<file path="config.mk">
export PLATFORM = ihp-sg13g2
export DESIGN_NAME = if_fetch_unit
export DESIGN_NICKNAME = d
export VERILOG_FILES = /design/src/rtl/rv_fetch_pkg.sv /design/src/rtl/if_fetch_queue.sv /design/src/rtl/if_fetch_unit.sv
export SDC_FILE = /design/constraint.sdc
export NUM_CORES = 1
export LEC_CHECK = 0
export ABC_AREA = 1
export BUFFER_PORTS_ARGS = -buffer_cell sg13g2_buf_2
export CORE_MARGIN = 35
export CORE_UTILIZATION = 30
export DETAILED_ROUTE_END_ITERATION = 8
export HOLD_SLACK_MARGIN = 0.08
export PLACE_DENSITY = 0.5
export SLEW_MARGIN = 40
export SYNTH_ARGS = -nofsm -noshare
export SYNTH_HDL_FRONTEND = slang
export SYNTH_HIERARCHICAL = 1
export SYNTH_SLANG_ARGS = --single-unit
</file>
<file path="constraint.sdc">
create_clock -name clk -period 3.5 [get_ports clk]
set_input_delay 0.175 -clock clk [delete_from_list [all_inputs] [get_ports clk]]
set_output_delay 0.175 -clock clk [all_outputs]
set_load 0.02 [all_outputs]
</file>
<file path="src/rtl/rv_fetch_pkg.sv">
// Shared types and constants for the instruction fetch stage.
// Included by the fetch FSM and its IF/ID queue.
package rv_fetch_pkg;

    localparam int PC_W    = 32;
    localparam int INSTR_W = 32;

    localparam logic [6:0] HALT_OPCODE = 7'b1111111;

    typedef enum logic [1:0] {
        S_IDLE = 2'd0,
        S_REQ  = 2'd1,
        S_WAIT = 2'd2,
        S_DROP = 2'd3
    } fetch_state_t;

    typedef struct packed {
        logic [PC_W-1:0]    pc;
        logic [INSTR_W-1:0] instr;
    } fetch_entry_t;

    function automatic logic is_halt(input logic [INSTR_W-1:0] instr);
        return instr[6:0] == HALT_OPCODE;
    endfunction

endpackage

</file>
<file path="src/rtl/if_fetch_queue.sv">
// Two-entry IF/ID FIFO holding fetched {pc, instr} pairs.
// Head is served straight from the storage registers.
module if_fetch_queue
    import rv_fetch_pkg::*;
(
    input  logic         clk,
    input  logic         rst,
    input  logic         i_push,
    input  fetch_entry_t i_entry,
    input  logic         i_pop,
    input  logic         i_flush,
    output fetch_entry_t o_head,
    output logic [1:0]   o_count,
    output logic         o_full,
    output logic         o_empty
);

    fetch_entry_t r_mem [2];
    logic         r_rd_ptr;
    logic         r_wr_ptr;
    logic [1:0]   r_count;
    logic         w_push;
    logic         w_pop;

    assign w_push = i_push && (r_count != 2'd2);
    assign w_pop  = i_pop && (r_count != 2'd0);

    always_ff @(posedge clk or posedge rst) begin
        if (rst) begin
            r_mem[0] <= '0;
            r_mem[1] <= '0;
            r_rd_ptr <= 1'b0;
            r_wr_ptr <= 1'b0;
            r_count  <= 2'd0;
        end else if (i_flush) begin
            r_rd_ptr <= 1'b0;
            r_wr_ptr <= 1'b0;
            r_count  <= 2'd0;
        end else begin
            if (w_push) begin
                r_mem[r_wr_ptr] <= i_entry;
                r_wr_ptr        <= ~r_wr_ptr;
            end
            if (w_pop) begin
                r_rd_ptr <= ~r_rd_ptr;
            end
            case ({w_push, w_pop})
                2'b10:   r_count <= r_count + 2'd1;
                2'b01:   r_count <= r_count - 2'd1;
                default: r_count <= r_count;
            endcase
        end
    end

    assign o_head  = r_mem[r_rd_ptr];
    assign o_count = r_count;
    assign o_full  = (r_count == 2'd2);
    assign o_empty = (r_count == 2'd0);

endmodule

</file>
<file path="src/rtl/if_fetch_unit.sv">
// Instruction fetch stage: one outstanding word read at a time,
// results buffered in a 2-entry IF/ID queue, with flush and halt.
module if_fetch_unit
    import rv_fetch_pkg::*;
#(
    parameter int pc_width    = PC_W,
    parameter int instr_width = INSTR_W
) (
    input  logic                   clk,
    input  logic                   rst,
    input  logic [pc_width-1:0]    pc_in,
    output logic                   pc_advance,
    output logic                   imem_req,
    output logic [pc_width-1:0]    imem_addr,
    input  logic                   imem_ready,
    input  logic                   imem_rvalid,
    input  logic [instr_width-1:0] imem_rdata,
    output logic                   id_valid,
    input  logic                   id_ready,
    output logic [pc_width-1:0]    id_pc,
    output logic [instr_width-1:0] id_instr,
    output logic [6:0]             id_opcode,
    input  logic                   flush,
    output logic                   fetch_halted
);

    fetch_state_t        r_state;
    fetch_state_t        w_next;
    logic [pc_width-1:0] r_addr;
    logic                r_halted;
    logic                w_issue;
    logic                w_push;
    logic                w_pop;
    logic                w_full;
    logic                w_empty;
    logic                w_in_flight;
    logic [1:0]          w_count;
    logic [2:0]          w_occupancy;
    fetch_entry_t        w_push_entry;
    fetch_entry_t        w_head;

    assign w_in_flight = (r_state != S_IDLE);
    assign w_occupancy = {1'b0, w_count} + {2'b00, w_in_flight};
    assign w_issue     = (r_state == S_IDLE) && !flush && !r_halted
                         && !w_full && (w_occupancy < 3'd2);

    // A response landing in a flush cycle is discarded, never queued.
    assign w_push = (r_state == S_WAIT) && imem_rvalid && !flush;
    assign w_pop  = !w_empty && id_ready;

    assign w_push_entry.pc    = PC_W'(r_addr);
    assign w_push_entry.instr = INSTR_W'(imem_rdata);

    always_ff @(posedge clk or posedge rst) begin
        if (rst) begin
            r_state <= S_IDLE;
        end else begin
            r_state <= w_next;
        end
    end

    always_comb begin
        w_next     = r_state;
        imem_req   = 1'b0;
        pc_advance = 1'b0;
        unique case (r_state)
            S_IDLE: begin
                if (w_issue) begin
                    w_next = S_REQ;
                end
            end
            S_REQ: begin
                imem_req = 1'b1;
                if (imem_ready) begin
                    pc_advance = 1'b1;
                    w_next     = flush ? S_DROP : S_WAIT;
                end else if (flush) begin
                    w_next = S_IDLE;
                end
            end
            S_WAIT: begin
                if (imem_rvalid) begin
                    w_next = S_IDLE;
                end else if (flush) begin
                    w_next = S_DROP;
                end
            end
            S_DROP: begin
                if (imem_rvalid) begin
                    w_next = S_IDLE;
                end
            end
            default: w_next = S_IDLE;
        endcase
    end

    always_ff @(posedge clk or posedge rst) begin
        if (rst) begin
            r_addr <= '0;
        end else if (w_issue) begin
            r_addr <= pc_in;
        end
    end

    always_ff @(posedge clk or posedge rst) begin
        if (rst) begin
            r_halted <= 1'b0;
        end else if (flush) begin
            r_halted <= 1'b0;
        end else if (w_push && is_halt(w_push_entry.instr)) begin
            r_halted <= 1'b1;
        end
    end

    if_fetch_queue u_queue (
        .clk     (clk),
        .rst     (rst),
        .i_push  (w_push),
        .i_entry (w_push_entry),
        .i_pop   (w_pop),
        .i_flush (flush),
        .o_head  (w_head),
        .o_count (w_count),
        .o_full  (w_full),
        .o_empty (w_empty)
    );

    assign imem_addr    = r_addr;
    assign id_valid     = !w_empty;
    assign id_pc        = pc_width'(w_head.pc);
    assign id_instr     = instr_width'(w_head.instr);
    assign id_opcode    = id_instr[6:0];
    assign fetch_halted = r_halted;

endmodule

</file>
# After elaboration in Yosys (flattened, before gate mapping)
# Index checks and enable logic that the tools add are counted.
# W data, S select, Z words.
[op_classes]
eq_ne = 12
magnitude_cmp = 4
bitwise = 5
reduce_logical = 25
n_mux = 25
addsub = 3
[ops]
columns = ["op", "n"]
rows = [
  ["$mux W64", 4],
  ["$bwmux W128", 1],
  ["$demux W64 S1", 1],
  ["$mux W2", 7],
  ["$logic_and A1 B1 Y1", 11],
  ["$mux W1", 10],
  ["$reduce_bool A2 Y1", 5],
  ["$eq A2 B2 Y1 const B", 4],
  ["$pmux W2 S4", 1],
  ["$eq A7 B7 Y1 const B", 1],
  ["$ne A2 B2 Y1 const B", 3],
  ["$ne A3 B3 Y1 const B", 2],
  ["$eq A2 B1 Y1 const B", 2],
  ["$ge A2 B2 Y1 const B", 2],
  ["$logic_not A1 Y1", 4],
  ["$logic_not A2 Y1", 2],
  ["$not A1 Y2", 2],
  ["$pmux W2 S2", 1],
  ["$reduce_and A4 Y1", 1],
  ["$add A2 B1 Y3", 1],
  ["$lt A3 B2 Y1 const B", 1],
  ["$not A1 Y1", 3],
  ["$reduce_bool A3 Y1", 1],
  ["$add A2 B1 Y2 const B", 1],
  ["other kinds (3)", 3],
]
[word_totals]
elab_cells = 84
regBits = 167
input_bits = 70
out_inout_bits = 107

# Depth between registers and ports, before layout
# Gate-level depths: netlist of the first run.
[logic_depth]
word_depth = 7
depth_mapped = 10
ltp_nobuf = 9

# Hierarchy
# Netlist of the first run, hierarchy kept.
[by_module_without_submodules]
columns = ["module", "seq_area_each_um2", "cells_per_inst", "area_each_um2", "n_inst"]
rows = [
  ["if_fetch_queue", 6466.5, 584, 11058.8, 1],
  ["if_fetch_unit", 1714.6, 116, 2747.0, 1],
]

# Worst setup path before layout of the first run
# OpenSTA, ideal clock, no wires.
[synth_path]
kind = "reg-to-reg"
start = "reg r_state[1]"
end = "reg u_queue/r_mem[100] (netlist name)"
path_slack_ns = 2.300
required_time_ns = 3.378
arrival_time_ns = 1.077
stages_incl_launch_ff = 11
path_cell_list = "dfrbpq_1 -> inv_1 -> nor4_1 -> inv_1 -> a21oi_2 -> nand3b_1 -> buf_4 -> buf_16 -> buf_8 -> nand2_1 -> o21ai_1"
[synth_via]
elab_chain_cells = 5
[synth_lines]
columns = ["item", "line_no", "rtl"]
rows = [
  ["start: declaration", "if_fetch_unit.sv:27", "fetch_state_t r_state;"],
  ["start signal: assignment", "if_fetch_unit.sv:58", "r_state <= w_next;"],
  ["$eq A2 B2 Y1", "if_fetch_unit.sv:48", "assign w_push = (r_state == S_WAIT) && imem_rvalid && !flush;"],
  ["$logic_and A1 B1 Y1 (2 in series)", "if_fetch_unit.sv:48", ""],
  ["net w_push", "if_fetch_unit.sv:32", "logic w_push;"],
  ["$logic_and A1 B1 Y1", "if_fetch_queue.sv:25", "assign w_push = i_push && (r_count != 2'd2);"],
  ["$reduce_and A2 Y1 (no line)", "-", ""],
  ["end signal: indexed assignment", "if_fetch_queue.sv:41", "r_mem[r_wr_ptr] <= i_entry;"],
  ["end: declaration", "if_fetch_queue.sv:18", "fetch_entry_t r_mem [2];"],
]
# The timed path passes the listed nets, and every way through them passes these cells.
# A chain may end at the register's enable or synchronous reset.

# Worst setup path after layout of the first run
[layout_path]
start = "reg u_queue.r_rd_ptr"
end = "out id_pc[3]"
[layout_via]
elab_chain_cells = 4
[layout_lines]
columns = ["item", "line_no", "rtl"]
rows = [
  ["start: declaration", "if_fetch_queue.sv:19", "logic r_rd_ptr;"],
  ["start signal: assignment", "if_fetch_queue.sv:45", "r_rd_ptr <= ~r_rd_ptr;"],
  ["$not A1 Y2 (implied by the code)", "if_fetch_queue.sv:55", "assign o_head = r_mem[r_rd_ptr];"],
  ["$mux W64 (implied by the code) (3 in series)", "if_fetch_queue.sv:55", ""],
  ["end: declaration", "if_fetch_unit.sv:20", "output logic [pc_width-1:0] id_pc,"],
]
# Every way passes these cells. The select of a mux whose other input is x is not followed.

==> results of run 1 <==
[routing by layer]
layer / share of wire [%] / wire (um) / track usage (%)
Metal5: 0 / 0 / 0
Metal4: 0.10 / 31 / 0
Metal3: 49 / 15020 / 8.735
Metal2: 51 / 15850 / 11.11
[metrics by stage]
step	hold WS, ns	setup WS, ns	total power, uW	instance area (sq um)	std cells
4_1_cts	0.08303	1.526	7274	17790	1037
5_1_grt	0.1107	1.441	7517	17790	1037
2_1_floorplan	0.2488	0.8614	4542	13810	700
3_3_place_gp	0.2771	1.718	5208	15170	915
6_report	0.1023	1.605	7174	17790	1037
3_5_place_dp	0.2807	1.670	5211	15170	915
[area by class of cell]
class	instances	share of cell area, %
clock buffer	49	8.455
clock inverter	7	0.2142
inverter	77	2.376
multi-input combinational	408	24.37
sequential	167	45.99
timing repair buffer	329	18.60
[sequential cells by signal, summed over array words and instances (netlist names)]
signal,cells
fetch_halted,1
imem_addr,32
r_state,2
u_queue/o_count,2
u_queue/r_mem,128
u_queue/r_rd_ptr,1
u_queue/r_wr_ptr,1
[critical path: cells and delay by family, from the launching register on]
family	cells	cell delay, ns
buffers and inverters	4	0.83
flip-flops	1	0.27
multiplexers	1	0.24
[kinds of logic (layout without fill, tap and decap cells)]
family	after synthesis	after routing	synth area share, %
simple gates	176	176	9.765
flops	167	167	59.26
compound gates	135	135	8.911
buf+inv	125	462	9.344
mux	96	96	12.62
xor+xnor	1	1	0.1051
[power groups by stage]
stage	clock network (uW)	logic (uW)	registers, uW
final	2000	1640	3540
after global routing	2110	1810	3590
after CTS	2030	1690	3550
after detailed placement	0	1640	3570
after global placement	0	1640	3570
after floorplan	0	921	3620
[cell usage in the layout, fill, tap and decap left out, types with 16 or more instances in the layout]
cell type      netlist  routed
buf_1               10      85
buf_16               6      16
buf_2                6     178
buf_8               10      33
dfrbpq_1           167     167
dlygate4sd3_1        0      66
inv_1               75      82
mux2_1              96      96
nand2_1            145     145
o21ai_1            131     131
[path summary, 6_finish.rpt]
path / depth (start not counted) / startpoint / slack (ns) / to
worst max-delay path: 5 / u_queue/r_rd_ptr / 1.61 / id_pc[3]
worst min-delay path: 5 / imem_ready / 0.10 / r_state[1]
worst max register to register: 9 / r_state[1] / 1.74 / u_queue/r_mem[98]
worst min register to register: 2 / u_queue/r_mem[11] / 0.28 / u_queue/r_mem[11]
max in group asynchronous: 6 / rst / 2.36 / u_queue/r_mem[13]
min in group asynchronous: 2 / rst / 0.13 / imem_addr[25]
[repair_timing]
item	CTS	global route
endpoints found under the hold margin	100	0
hold buffers	66	0
setup buffers	0	0
endpoints found under the setup margin	0	0
==> impl_metrics.csv, run 1 <==
group,metric,value,unit
worst_setup_path,crit_arrival,1.72,ns
detailed_routing,dr.pass1.iters,4,
sta,setup_viol,0,
global_route,grt_start_max_net_pins,17,
synthesis,synth_area_leaders,"dfrbpq_1 (59%), mux2_1 (13%), o21ai_1 (8.6%)",
power_and_ir_drop,p_sw,1730,uW
synthesis,postSynthAreaPerCell,19.72,sq um
global_route,grt_pass1_vias,6202,
sta,tightest_slew,0.5359,ns
layout,multi_input_area,0.004335,sq mm
clock_tree,cts_resized,0,
detailed_routing,wl,30.90,mm
detailed_routing,vias,5637,
global_route,grt_pass1_wl,44.89,mm
detailed_routing,drc,0,
sta,hold_violations,0,
floorplanning,num_io_pins,177,
global_route,grt.overflow.total,0,
power_and_ir_drop,power_density,403.2,mW/mm^2
sta,fmax,0.5277,GHz
floorplanning,die_w,284.5,um
worst_setup_path,cpMostUsedCell,"buf_1",
synthesis,netlist_instances,700,
detailed_routing,via_per_inst,5.436,
clock_tree,clockBufferDepth,3,
power_and_ir_drop,combPwrFrac,22.8,%
detailed_routing,drt_iter0_drc,117,
outcome,violations,"fanout limit",
synthesis,yosys.cell_count.top_type,"dfrbpq_1",
floorplanning,n_tap_cell,0,
power_and_ir_drop,seqPwrFrac,49.3,%
floorplanning,start_util,30.47,%
synthesis,yosys.area.top_type,"dfrbpq_1",
layout,diodes,0,
global_route,track_usage,4.911,%
sta,relSlewSlack,78.63,%
detailed_routing,wl_per_cell,29.80,um
sta,rsz0062_at_grt,"no",
worst_setup_path,cp_slowest_cell,"dfrbpq_1",
sta,min_period_over_period,54.14,%
sta,slew_violations,0,
layout,fillers,2799,
layout,final_util,39.26,%
floorplanning,die_y,284.5,um
sta,period_minus_slack,1.895,ns
synthesis,synthTopCellsByCount,"dfrbpq_1 (167), nand2_1 (145), o21ai_1 (131), mux2_1 (96), inv_1 (75)",
min_path,min_path_type,"input pin to register",
layout,drive_above_1_share,22.76,%
placed_design,dp_hpwl,24.15,mm
synthesis,yosysSeqAreaShare,59.26,%
layout,seq_area,0.008181,sq mm
sta,skew,0.008589,ns
synthesis,yosys.cell_types.count,25,
clock_tree,htree_levels,5,
floorplanning,rows,56,
power_and_ir_drop,power_frac_clock,27.8,%
clock_tree,path_clk_slew,0.03,ns
clock_tree,clkSinkCount,167,
sta,drv_fanout,1,
placed_design,gp_congestion,0.5423,
power_and_ir_drop,internal-power,5442,uW
sta,fin_setup_tns,0,ns
synthesis,synthFlopType,"dfrbpq_1",
clock_tree,cts_made_buffers,49,
worst_setup_path,worst-path-max-fanout,8,
layout,nets,1102,
worst_setup_path,cp-end-kind,"primary output",
clock_tree,tritoncts,"done",
worst_setup_path,start_kind,"register",
power_and_ir_drop,total_leakage_power,1.846,uW
layout,area_growth,28.86,%
synthesis,synth.top_cell.area_share,59.26,%
worst_setup_path,cp_data_required_time,3.32,ns
synthesis,synth.yosys.warnings,4,
outcome,outcome,"finished, violations left",
power_and_ir_drop,switching_share,24.12,%
clock_tree,insertion_delay,0.37,ns
global_route,antenna_found_initial,0,
floorplanning,core_area,0.04532,sq mm
worst_setup_path,criticalPathCategory,"register to primary output",
power_and_ir_drop,vdd.ir_drop.worst,0.01152,V
detailed_routing,ant_nets,0,
synthesis,synth_fp_nets,770,
worst_setup_path,cp_cell_sequence,"buf_1, buf_1, buf_1, mux2_1, buf_2",
worst_setup_path,cpPeakStageDelay,0.27,ns
floorplanning,fp.dieArea,0.08095,sq mm
clock_tree,cts-root-buf,"buf_8",
synthesis,synth_area,0.01381,sq mm
flow_run,maxCapViolCount,0,
placed_design,portBuffers,176,
synthesis,ys_ff_latch,167,
Note: power is estimated with default switching activity, not from simulation.
==> run 2: changes to the inputs <==
- PLACE_DENSITY: 0.5 -> 0.52
- clock period: 3.5 -> 1.7 ns (I/O delays scaled with it)
==> impl_metrics.csv, run 2 (synthesized netlist as in run 1, its figures left out) <==
group,metric,value,unit
layout,largest_reg_flops,128,
clock_tree,cts_made_buffers,49,
worst_setup_path,worst-path-max-fanout,8,
floorplanning,rows,56,
sta,hold_violations,0,
layout,final_util,39.97,%
clock_tree,ctsHoldBuffers,70,
detailed_routing,dr.pass1.iters,4,
sta,fmax,0.6508,GHz
worst_setup_path,path_delay_family,"simple AND/OR/NAND/NOR gates",
detailed_routing,top_layer,"Metal4",
sta,skew,0.006530,ns
clock_tree,cts_setup_buffers,0,
power_and_ir_drop,total_leakage_power,1.831,uW
sta,fin_setup_tns,0,ns
sta,relSlewSlack,68.18,%
detailed_routing,wl,30.94,mm
worst_setup_path,cp-end-kind,"register",
clock_tree,cts-root-buf,"buf_8",
clock_tree,clockBufferDepth,3,
sta,drv_fanout,1,
worst_setup_path,criticalPathCategory,"register to register",
detailed_routing,metal2Wirelength,16.21,mm
worst_setup_path,cp_slowest_cell,"nand3_1",
clock_tree,path_clk_slew,0.03,ns
sta,slew_violations,0,
layout,diodes,0,
worst_setup_path,cp_cell_sequence,"inv_2, nand2_1, inv_1, nor2_2, nand3_1, buf_8, mux2_1",
detailed_routing,wl_per_cell,29.41,um
sta,setup_viol,0,
outcome,violations,"fanout limit",
floorplanning,die_y,284.5,um
clock_tree,cts_resized,0,
global_route,grt.overflow.total,0,
floorplanning,die_w,284.5,um
power_and_ir_drop,vdd.ir_drop.worst,0.006730,V
worst_setup_path,worst-path-buf-inv,3,
detailed_routing,vias,5794,
placed_design,portBuffers,176,
clock_tree,insertion_delay,0.37,ns
detailed_routing,wl_metal3,14.51,mm
floorplanning,core_area,0.04532,sq mm
detailed_routing,ant_nets,0,
layout,largest-register,"u_queue/r_mem",
layout,final_cell_mix,"buf_2 (184), dfrbpq_1 (167), nand2_1 (145)",
sta,period_minus_slack,1.537,ns
worst_setup_path,start_kind,"register",
power_and_ir_drop,power_density,818.9,mW/mm^2
placed_design,gp_congestion,0.5396,
floorplanning,num_io_pins,177,
sta,min_period_over_period,90.39,%
min_path,min_path_type,"input pin to register",
layout,drive_above_1_share,24.52,%
detailed_routing,drc,0,
outcome,outcome,"finished, violations left",
global_route,grt_start_max_net_pins,17,
flow_run,maxCapViolCount,0,
global_route,grt_pass1_wl,45.99,mm
global_route,antenna_found_initial,1,
detailed_routing,metal4WireLength,219,um
layout,nets,1117,
detailed_routing,via_per_inst,5.508,
sta,rsz0062_at_grt,"no",
floorplanning,n_tap_cell,0,
layout,final_common_cell,"buf_2",
global_route,track_usage,5.000,%
clock_tree,tritoncts,"done",
worst_setup_path,cp_data_required_time,1.95,ns
floorplanning,fp.dieArea,0.08095,sq mm
worst_setup_path,rrSetupSlack,0.16,ns
sta,tightest_slew,0.7979,ns
floorplanning,start_util,30.47,%
worst_setup_path,cpPeakStageDelay,0.64,ns
layout,area_growth,31.19,%
clock_tree,htree_levels,5,
placed_design,dp_hpwl,24.28,mm
detailed_routing,drt_iter0_drc,136,
worst_setup_path,crit_arrival,1.78,ns
clock_tree,clkSinkCount,167,
global_route,grt_pass1_vias,6318,
## run 2: worst paths after layout
path / start / to / depth (start not counted)
min in group asynchronous: rst / u_queue/r_mem[54] / 3
worst min-delay path: pc_in[5] / imem_addr[5] / 3
worst min register to register: u_queue/r_mem[37] / u_queue/r_mem[37] / 2
worst max-delay path: u_queue/o_count[0] / imem_addr[29] / 7
max in group asynchronous: rst / u_queue/r_mem[84] / 6
worst max register to register: u_queue/o_count[0] / imem_addr[29] / 7
## run 2: per-layer routing
metal / GRT usage (%) / vias to the layer above
Metal1: - / 3114
Metal2: 11.84 / 2653
Metal3: 8.471 / 27
Metal4: 0 / 0
Metal5: 0 / -
## run 2: area by class of cell
| class | instances | area [sq um] |
|---|---|---|
| Timing Repair Buffer | 344 | 3629 |
| Inverter | 77 | 424.6 |
| Multi-Input combinational cell | 408 | 4335 |
| Clock buffer | 49 | 1504 |
| Sequential cell | 167 | 8181 |
| Fill cell | 2777 | 27210 |
| Clock inverter | 7 | 38.10 |
## run 2: worst register-to-register path, stage by stage, from the launching register on
cell,delay [ns]
dfrbpq_1,0.19
inv_2,0.04
nand2_1,0.05
inv_1,0.05
nor2_2,0.05
nand3_1,0.64
buf_8,0.25
mux2_1,0.15
## run 2: report_power, final
group / internal (uW) / switching (uW)
logic: 1600 / 1860
registers: 6860 / 419
clock network: 2800 / 1290
## run 2: stage by stage
| stage | instances | hold slack [ns] | total power (uW) | instance area, sq um | setup slack (ns) |
|---|---|---|---|---|---|
| detailed placement | 926 | 0.2780 | 10800 | 15430 | 0.1331 |
| CTS | 1052 | 0.2371 | 15030 | 18110 | 0.1192 |
| global route | 1052 | 0.2342 | 15580 | 18110 | 0.01680 |
| finish | 1052 | 0.2702 | 14830 | 18110 | 0.1634 |
| global placement | 926 | 0.2769 | 10780 | 15430 | 0.1723 |
| floorplan | 700 | 0.1588 | 9333 | 13810 | 0.2531 |
==> run 3: changes to the inputs <==
- CORE_UTILIZATION: 30 -> 49
- PLACE_DENSITY: 0.52 -> 0.78
==> impl_metrics.csv, run 3 (synthesized netlist as in run 1, its figures left out) <==
group,metric,value,unit
clock_tree,cts-root-buf,"buf_8",
sta,fmax,0.6411,GHz
power_and_ir_drop,vdd.ir_drop.worst,0.02075,V
sta,skew,0.004848,ns
power_and_ir_drop,power_density,825.8,mW/mm^2
clock_tree,clockBufferDepth,3,
floorplanning,core_area,0.02723,sq mm
detailed_routing,via_per_inst,5.652,
layout,final_cell_mix,"buf_2 (192), dfrbpq_1 (166), nand2_1 (145)",
layout,nets,1118,
clock_tree,htree_levels,5,
detailed_routing,vias,5952,
layout,drive_above_1_share,24.79,%
placed_design,dp_hpwl,23.04,mm
outcome,outcome,"finished, violations left",
global_route,top_usage_layer,"Metal2",
sta,period_minus_slack,1.560,ns
sta,min_period_over_period,91.75,%
sta,drv_fanout,1,
layout,largest-register,"u_queue/r_mem",
global_route,use_metal3,12.07,%
placed_design,portBuffers,176,
floorplanning,start_util,50.70,%
layout,diodes,0,
layout,fillers,1214,
worst_setup_path,crit_arrival,1.47,ns
worst_setup_path,critPathLaunch,"u_queue/r_rd_ptr",
global_route,antenna_found_initial,0,
clock_tree,insertion_delay,0.37,ns
detailed_routing,drt_iter0_drc,216,
detailed_routing,wl_metal3,14.70,mm
worst_setup_path,criticalPathCategory,"register to primary output",
global_route,metal4_usage,0.03738,%
sta,slew_violations,0,
global_route,grt_pass1_wl,47.14,mm
sta,relSlewSlack,89.96,%
floorplanning,rows,43,
global_route,grt.overflow.total,0,
sta,tightest_slew,0.2516,ns
detailed_routing,drc,0,
worst_setup_path,cp-end-kind,"primary output",
sta,rsz0062_at_grt,"no",
placed_design,gp_congestion,0.5705,
layout,area_growth,30.78,%
layout,final_common_cell,"buf_2",
flow_run,maxCapViolCount,0,
min_path,min_path_type,"input pin to register",
detailed_routing,wl,31.62,mm
layout,largest_reg_flops,128,
min_path,holdCritStartpoint,"pc_in[5]",
worst_setup_path,cp_data_required_time,1.62,ns
floorplanning,num_io_pins,177,
sta,hold_violations,0,
floorplanning,n_tap_cell,0,
layout,multi_input_area,0.004335,sq mm
layout,seq_area,0.008183,sq mm
detailed_routing,dr.pass1.iters,4,
clock_tree,path_clk_slew,0.03,ns
worst_setup_path,r2r-start,"r_state[0]",
detailed_routing,metal4WireLength,312,um
global_route,grt_start_max_net_pins,17,
global_route,track_usage,7.270,%
floorplanning,fp.dieArea,0.05658,sq mm
power_and_ir_drop,p_total,14910,uW
power_and_ir_drop,total_leakage_power,0.7366,uW
sta,setup_viol,0,
floorplanning,die_y,237.9,um
outcome,violations,"fanout limit",
detailed_routing,ant_nets,0,
clock_tree,cts_made_buffers,49,
clock_tree,cts_setup_buffers,0,
clock_tree,clkSinkCount,167,
global_route,grt_pass1_vias,6235,
sta,fin_setup_tns,0,ns
worst_setup_path,start_kind,"register",
floorplanning,die_w,237.9,um
detailed_routing,metal2Wirelength,16.60,mm
clock_tree,tritoncts,"done",
global_route,grt_use_metal2,17.51,%
detailed_routing,wl_per_cell,30.03,um
worst_setup_path,worst-path-max-fanout,8,
-- run 3: cell types whose count changed in the layout (fill, tap and decap cells not counted) --
cell           before  now
buf_1              75   72
buf_8              39   33
dfrbpq_2            0    1
dlygate4sd3_1      70   72
buf_2             184  192
dfrbpq_1          167  166
-- run 3: stage by stage --
| step | std cells | hold WS (ns) | setup WS (ns) | area (sq um) | utilization [%] |
|---|---|---|---|---|---|
| after global placement | 924 | 0.2762 | 0.3195 | 15330 | 56.29 |
| final | 1053 | 0.2691 | 0.1402 | 18060 | 66.31 |
| after detailed placement | 925 | 0.2779 | 0.2582 | 15340 | 56.32 |
| after CTS | 1053 | 0.2394 | 0.003709 | 18050 | 66.30 |
| after global routing | 1053 | 0.2336 | 0.01447 | 18060 | 66.31 |
| after floorplan | 700 | 0.1588 | 0.2531 | 13810 | - |
-- run 3: timing repair --
| item | 4_1_cts | 5_1_grt |
|---|---|---|
| gates resized for setup | 0 | 1 |
| hold buffers | 72 | 0 |
| setup endpoints to repair | 0 | 12 |
| hold endpoints to repair | 107 | 0 |
-- run 3: layer usage --
layer / vias to the layer above / share of wire [%]
Metal4: 0 / 0.99
Metal3: 64 / 47
Metal5: - / 0
Metal2: 2759 / 53
Metal1: 3129 / -
-- run 3: cell type report --
cell class	count	area share [%]
inverter	77	2.352
multi-input combinational	408	24.01
clock inverter	7	0.2110
clock buffer	49	8.331
timing repair buffer	345	19.78
sequential	167	45.32
-- run 3: power by group --
part / total [uW] / switching (uW) / internal, uW
logic: 3490 / 1900 / 1590
registers: 7350 / 485 / 6860
clock network: 4070 / 1270 / 2800
-- run 3: path summary, 6_finish.rpt --
path	endpoint	cells past startpoint	slack, ns
worst max-delay path	id_opcode[3]	5	0.14
worst min-delay path	imem_addr[5]	3	0.27
worst max register to register	r_state[0]	8	0.15
worst min register to register	u_queue/r_mem[51]	2	0.28
max in group asynchronous	u_queue/r_mem[99]	5	0.74
min in group asynchronous	u_queue/r_mem[118]	3	0.38
-- run 3: worst max-delay path: stages (launching register included) --
cell and delay, ns:
dfrbpq_2 0.26, buf_2 0.17, buf_2 0.11, buf_1 0.21, mux2_1 0.23, buf_2 0.11
